$ cat src/rtl/reg_array_mp.sv
// Multi-read-port integer register file with a per-register pending-write
// scoreboard, optional write-to-read bypass and a hardwired zero register.
module reg_array_mp #(
  parameter int DATA_W   = 32,
  parameter int ADDR_W   = 5,
  parameter int NUM_READ = 2,
  parameter int ZERO_REG = 1,
  parameter int BYPASS   = 1
) (
  input  logic                         clk_Regs,
  input  logic                         rst,
  input  logic                         Reg_Write,
  input  logic [ADDR_W-1:0]            W_Addr,
  input  logic [DATA_W-1:0]            W_Data,
  input  logic [NUM_READ*ADDR_W-1:0]   R_Addr,
  output logic [NUM_READ*DATA_W-1:0]   R_Data,
  output logic [NUM_READ-1:0]          R_Busy,
  input  logic                         Issue_Valid,
  input  logic [ADDR_W-1:0]            Issue_Addr,
  input  logic                         Flush,
  output logic [ADDR_W:0]              Busy_Count
);

  localparam int DEPTH = 1 << ADDR_W;
  localparam bit ZR    = (ZERO_REG != 0);
  localparam bit BP    = (BYPASS != 0);

  logic [DATA_W-1:0] mem [DEPTH];
  logic [DEPTH-1:0]  busy;
  logic [DEPTH-1:0]  busy_nxt;
  logic [ADDR_W:0]   cnt_nxt;

  logic wr_ok;
  logic iss_ok;
  logic inc;
  logic dec;

  // Writes and issues to the zero register are silently dropped.
  assign wr_ok  = Reg_Write &&
                  !(ZR && (W_Addr == '0));
  assign iss_ok = Issue_Valid &&
                  !(ZR && (Issue_Addr == '0));

  // Count deltas: a new producer on an idle reg adds one, a write
  // retiring a busy reg removes one unless it is re-issued this cycle.
  assign inc = iss_ok && !busy[Issue_Addr];
  assign dec = wr_ok && busy[W_Addr] &&
               !(iss_ok && (Issue_Addr == W_Addr));

  // Next busy vector: clear on write, set wins, flush clears all.
  always_comb begin
    busy_nxt = busy;
    if (wr_ok)
      busy_nxt[W_Addr] = 1'b0;
    if (iss_ok)
      busy_nxt[Issue_Addr] = 1'b1;
    if (Flush)
      busy_nxt = '0;
  end

  // Next busy count tracked incrementally alongside the vector.
  always_comb begin
    cnt_nxt = Busy_Count;
    if (Flush)
      cnt_nxt = '0;
    else
      cnt_nxt = Busy_Count
              + {{ADDR_W{1'b0}}, inc}
              - {{ADDR_W{1'b0}}, dec};
  end

  // Register storage; writes land even during a flush.
  always_ff @(posedge clk_Regs or posedge rst) begin
    if (rst) begin
      for (int i = 0; i < DEPTH; i++)
        mem[i] <= '0;
    end else if (wr_ok) begin
      mem[W_Addr] <= W_Data;
    end
  end

  // Scoreboard state and its population count.
  always_ff @(posedge clk_Regs or posedge rst) begin
    if (rst) begin
      busy       <= '0;
      Busy_Count <= '0;
    end else begin
      busy       <= busy_nxt;
      Busy_Count <= cnt_nxt;
    end
  end

  for (genvar p = 0; p < NUM_READ; p++) begin : g_rd
    logic [ADDR_W-1:0] ra;
    logic              hit;
    logic [DATA_W-1:0] rd;
    logic              rb;

    assign ra  = R_Addr[p*ADDR_W +: ADDR_W];
    assign hit = BP && wr_ok && (W_Addr == ra);

    // Combinational read with forwarding; quiet while in reset.
    always_comb begin
      rd = '0;
      rb = 1'b0;
      if (!rst) begin
        if (ZR && (ra == '0)) begin
          rd = '0;
          rb = 1'b0;
        end else if (hit) begin
          rd = W_Data;
          rb = 1'b0;
        end else begin
          rd = mem[ra];
          rb = busy[ra];
        end
      end
    end

    assign R_Data[p*DATA_W +: DATA_W] = rd;
    assign R_Busy[p]                  = rb;
  end

endmodule

$ cat config.mk
export PLATFORM = asap7
export DESIGN_NAME = reg_array_mp
export DESIGN_NICKNAME = d
export VERILOG_FILES = /design/src/rtl/reg_array_mp.sv
export SDC_FILE = /design/constraint.sdc
export NUM_CORES = 2
export LEC_CHECK = 0
export BUFFER_PORTS_ARGS = -buffer_cell BUFx3_ASAP7_75t_R
export CAP_MARGIN = 20
export CORE_MARGIN = 1
export CORE_UTILIZATION = 45
export CORNER = WC
export CTS_BUF_LIST = BUFx4_ASAP7_75t_R BUFx8_ASAP7_75t_R
export DETAILED_ROUTE_END_ITERATION = 10
export HOLD_SLACK_MARGIN = 6.0
export SYNTH_ARGS = -nofsm -noshare
export SYNTH_HDL_FRONTEND = slang
export SYNTH_SLANG_ARGS = --single-unit
$ cat constraint.sdc
# times in ps, capacitances in fF
create_clock -name clk_Regs -period 13880 [get_ports clk_Regs]
set_input_delay 3470 -clock clk_Regs [delete_from_list [all_inputs] [get_ports clk_Regs]]
set_output_delay 3470 -clock clk_Regs [all_outputs]
set_load 5 [all_outputs]
Yosys cells after proc, flatten, opt, wreduce, memory -nomap -nowiden --
Cells that the tools add are included.
Storage, ports and cells: bits in registers 1062, input port bits 57, output and inout port bits 72, logic and storage cells 111
Operators by class: add/sub/neg operators 2, magnitude comparators 10, equal/unequal tests 3, mux-type cells 37, bitwise gates (word level) 6, reductions and logical operators 19
Operators with widths (number):
- $bwmux W1024 | 1
- $mux W32 | 14
- $bmux W32 S5 | 2
- $demux W32 S5 | 1
- $and A32 B32 Y32 | 1
- $not A32 Y32 | 1
- $or A32 B32 Y32 | 1
- $lt A5 B6 Y1 const B | 4
- $bmux W1 S5 | 4
- $logic_not A5 Y1 | 4
- $ge A6 B6 Y1 const B | 3
- $not A5 Y6 | 3
- $eq A5 B5 Y1 | 3
- $mux W1 | 12
- $logic_and A1 B1 Y1 | 11
- $demux W1 S5 | 2
- $ge A5 B1 Y1 const B | 2
- $add A6 B1 Y6 | 1
- $lt A6 B1 Y1 const B | 1
- $mux W6 | 1
- $sub A6 B1 Y6 | 1
- $logic_not A1 Y1 | 4

Depth between registers and ports, before layout --
depth in word-level cells 10, depth in mapped cells 14, depth with buffers taken out 12

Worst setup path after synthesis --
No wires, ideal clock.
kind input to output, from input rst, to output R_Data[15], data arrival time 9525.8 ps, data required time 10410.0 ps, path slack 884.2 ps, stages 6, buffers on the path 2, cells stage by stage INVx1 OA21x2 AND2x2 BUFx2 AO32x1 BUFx2
On the way: longest elaborated chain between the ends 1
Ends and longest elaborated chain:
- start, declared | line 11 | input logic rst,
- $mux W32 | line 106 | if (!rst) begin
- end, declared | line 16 | output logic [NUM_READ*DATA_W-1:0] R_Data,
No other way between the ends.

Final worst setup path --
from input R_Addr[6], to output R_Data[59]
On the way: longest elaborated chain between the ends 7, elaborated cells on any way between the ends 10, those cells by class 1 x eq/ne; 6 x mux; 1 x bitwise; 2 x reduce/logical
Ends and longest elaborated chain:
- start, declared | line 15 | input logic [NUM_READ*ADDR_W-1:0] R_Addr,
- $not A5 Y6 (not written as such) | line 114 | rd = mem[ra];
- $bmux W32 S5 | line 114
- $mux W32 (not written as such) (2 in a row) | line 114
- $mux W32 | line 110 | end else if (hit) begin
- $mux W32 (*) | line 107 | if (ZR && (ra == '0)) begin
- $mux W32 (*) | line 106
Mark *: on every way between the ends. The rest lies on a longest branch, timed or not. The select of a mux whose other input is x is not followed.

==> metrics.txt <==
Congestion Overflow GR 0; Min Clock Period, post-route 7902 ps; Tightest Hold Check Type reg2reg; worst slew pin tran 292 ps; hpwl dp 20.3 mm; number of cells on the worst hold path 1; global-route wire length before repair 48.2 mm; total power density per cell area 236 mW/mm^2; Critical Path Source Type input pin; number of DRC markers in iteration 0 2546; number of vias after detailed routing 84.2k; Starting Density 45.3%; required arrival time at the worst endpoint 10410 ps; final net count 8408; I/O pin cnt 129; Setup Buffers After CTS 0; post-layout instance count excluding filler cells 8886; First-pass DRT Iterations 5; mean cell area of the mapped netlist 0.128 sq um; area growth from synthesis to final layout 6.40%; post-synth design cell area 992 sq um; post-cts resize count 0; total number of cells along the worst setup path 12; WP buf/inv 6; Detail Route Antenna Nets 0; fin util 48.2%; root cell of the clock tree BUFx8; number of placed instances with taps included 8638; ys async rst share 100%; critical path endpoint category output port; highest achievable clock rate 127 MHz; number of max-cap violations 0; CP Launch Point R_Addr[6]; Final Skew 8.73 ps; Worst-path clk slew 22 ps; RSZ-0062 raised after global routing no; worst IR drop on VDD 0.0840 mV; setup slack on the worst flop-to-flop path 13087 ps; biggest fanout along the worst timing path 67; area of the die 0.00240 sq mm; Hold Startpoint busy[0]; drt total wl 35.2 mm; Pins Over Slew Limit 0; cell leakage power 9630 nW; number of buffers added by the clock tree synthesis step 143; core footprint 0.00219 sq mm; run status finished, final reports clean; #FFs+latches synth 1030; number of hold-repair buffers added at the cts stage 0; FILL cells 11.5k; crit-path leading delay family buffers and inverters; data arrival time at the worst-slack endpoint 4432 ps; number of warnings issued by yosys 1; routed via count divided by cell count 9.48; Cell Chain, Critical Path BUFx12 -> BUFx5 -> BUFx6f -> BUFx5 -> BUFx3 -> NAND2x1 -> OA211x2 -> AO21x1 -> OA211x2 -> OR4x1 -> AO32x1 -> BUFx3; fraction of the yosys area taken by sequential cells 39.4%; most frequent cells in the layout NAND2x1, OA21x2, DFFASRHQNx1, TIEHIx1, OA211x2; number of antenna repair diodes 0; leading cell type in the layout, fill and taps excluded NAND2x1; port buffer count 128; vias in the first global route 68.0k; cell count after synthesis 7723; clock latency on the worst-skew pair 160 ps; Die Span X 49.0 um; final hold violation count 0; Max Buffers Root-to-Sink 3; DRC violations left 0; die extent in y 49.0 um; unique cell type count in the Yosys netlist 35; Wirelength per Cell 3.96 um; largest net degree at the start of global routing 88; ratio of cells with drive above 1 in the final layout 33.4%; slowest cell delay on critical path 128 ps; Finish-stage setup viols 0; H-tree level count 4; CTS tree done; standard-cell row count 173; number of sinks handled by clock tree synthesis 1030; path type of the worst setup path in2out; GP Congestion 0.612; all-layer global routing usage 17.0%; slowest CP cell BUFx5; worst slew slack as a fraction of its limit 8.78%; launching point of the worst reg2reg path busy[7]; Period Utilization, post-route 56.9%; Synth Flop Type DFFASRHQNx1; depth of the worst register-to-register path 12; total power consumption of the routed design 249 uW; summed negative setup slack over all endpoints 0 ps
==> cell usage after synthesis, types with 41 or more instances <==
cell type    number  area (sq um)
OR3x1           380          33.2
NOR2x1          119          10.4
INVx1           596          26.1
OR4x1            41          4.18
OA21x2         1123           115
AO21x1          820          71.7
DFFASRHQNx1    1030           390
AND3x1           61          5.34
NAND2x1        1417           124
AO32x1           54          6.30
OA211x2        1025           120
BUFx2           872          63.6
==> cells by family after synthesis <==
family,share of synthesized area [%]
fa+ha+maj,0.0206
compound gates,32.7
flops,39.4
xor+xnor,0.323
other cells,0.00441
buf+inv,9.10
simple gates,18.5
==> report_power, final <==
group          leakage (nW)  internal [mW]  switching, mW
combinational          6260         0.0427         0.0358
sequential             2660         0.0822         0.0109
clock                   710         0.0402         0.0271
==> worst paths after layout <==
path / end
max: R_Data[59]
min: busy[0]
max reg2reg: Busy_Count[4]
min reg2reg: busy[0]
max in group asynchronous: mem[167]
min in group asynchronous: mem[138]
==> stage by stage <==
| step | area [sq um] | worst slack (ps) | hold slack (ps) |
|---|---|---|---|
| final | 1060 | 5978 | 87.0 |
| after global routing | 1060 | 5960 | 92.2 |
| after CTS | 1060 | 6021 | 87.0 |
| after detailed placement | 1020 | 6020 | 86.9 |
| after global placement | 1020 | 6024 | 88.7 |
| after floorplan | 1040 | 884 | 84.2 |
==> cell type report <==
type / instances / area, sq um / area share [%]
multi-input combinational: 5218 / 511 / 48.4
sequential: 1030 / 390 / 37.0
tie: 1030 / 45.1 / 4.27
clock buffer: 230 / 37.3 / 3.53
timing repair buffer: 330 / 31.1 / 2.94
inverter: 597 / 26.5 / 2.51
tap: 433 / 12.6 / 1.20
clock inverter: 18 / 1.28 / 0.122
==> metal layers <==
| metal | vias up | GRT usage [%] | share of wire, % | wire (um) |
|---|---|---|---|---|
| M7 | - | 0.302 | 0.22 | 78 |
| M4 | 681 | 6.52 | 17 | 6000 |
| M3 | 8381 | 33.6 | 47 | 16500 |
| M6 | 8 | 0.180 | 0.15 | 53 |
| M5 | 22 | 3.16 | 2.8 | 987 |
| M1 | 26925 | - | - | - |
| M2 | 48187 | 40.2 | 33 | 11500 |
==> state kept, by name, summed over array words and instances (netlist names) <==
name / count
Busy_Count: 6
mem: 992
busy: 32
Note: power is estimated with default switching activity, not from simulation.
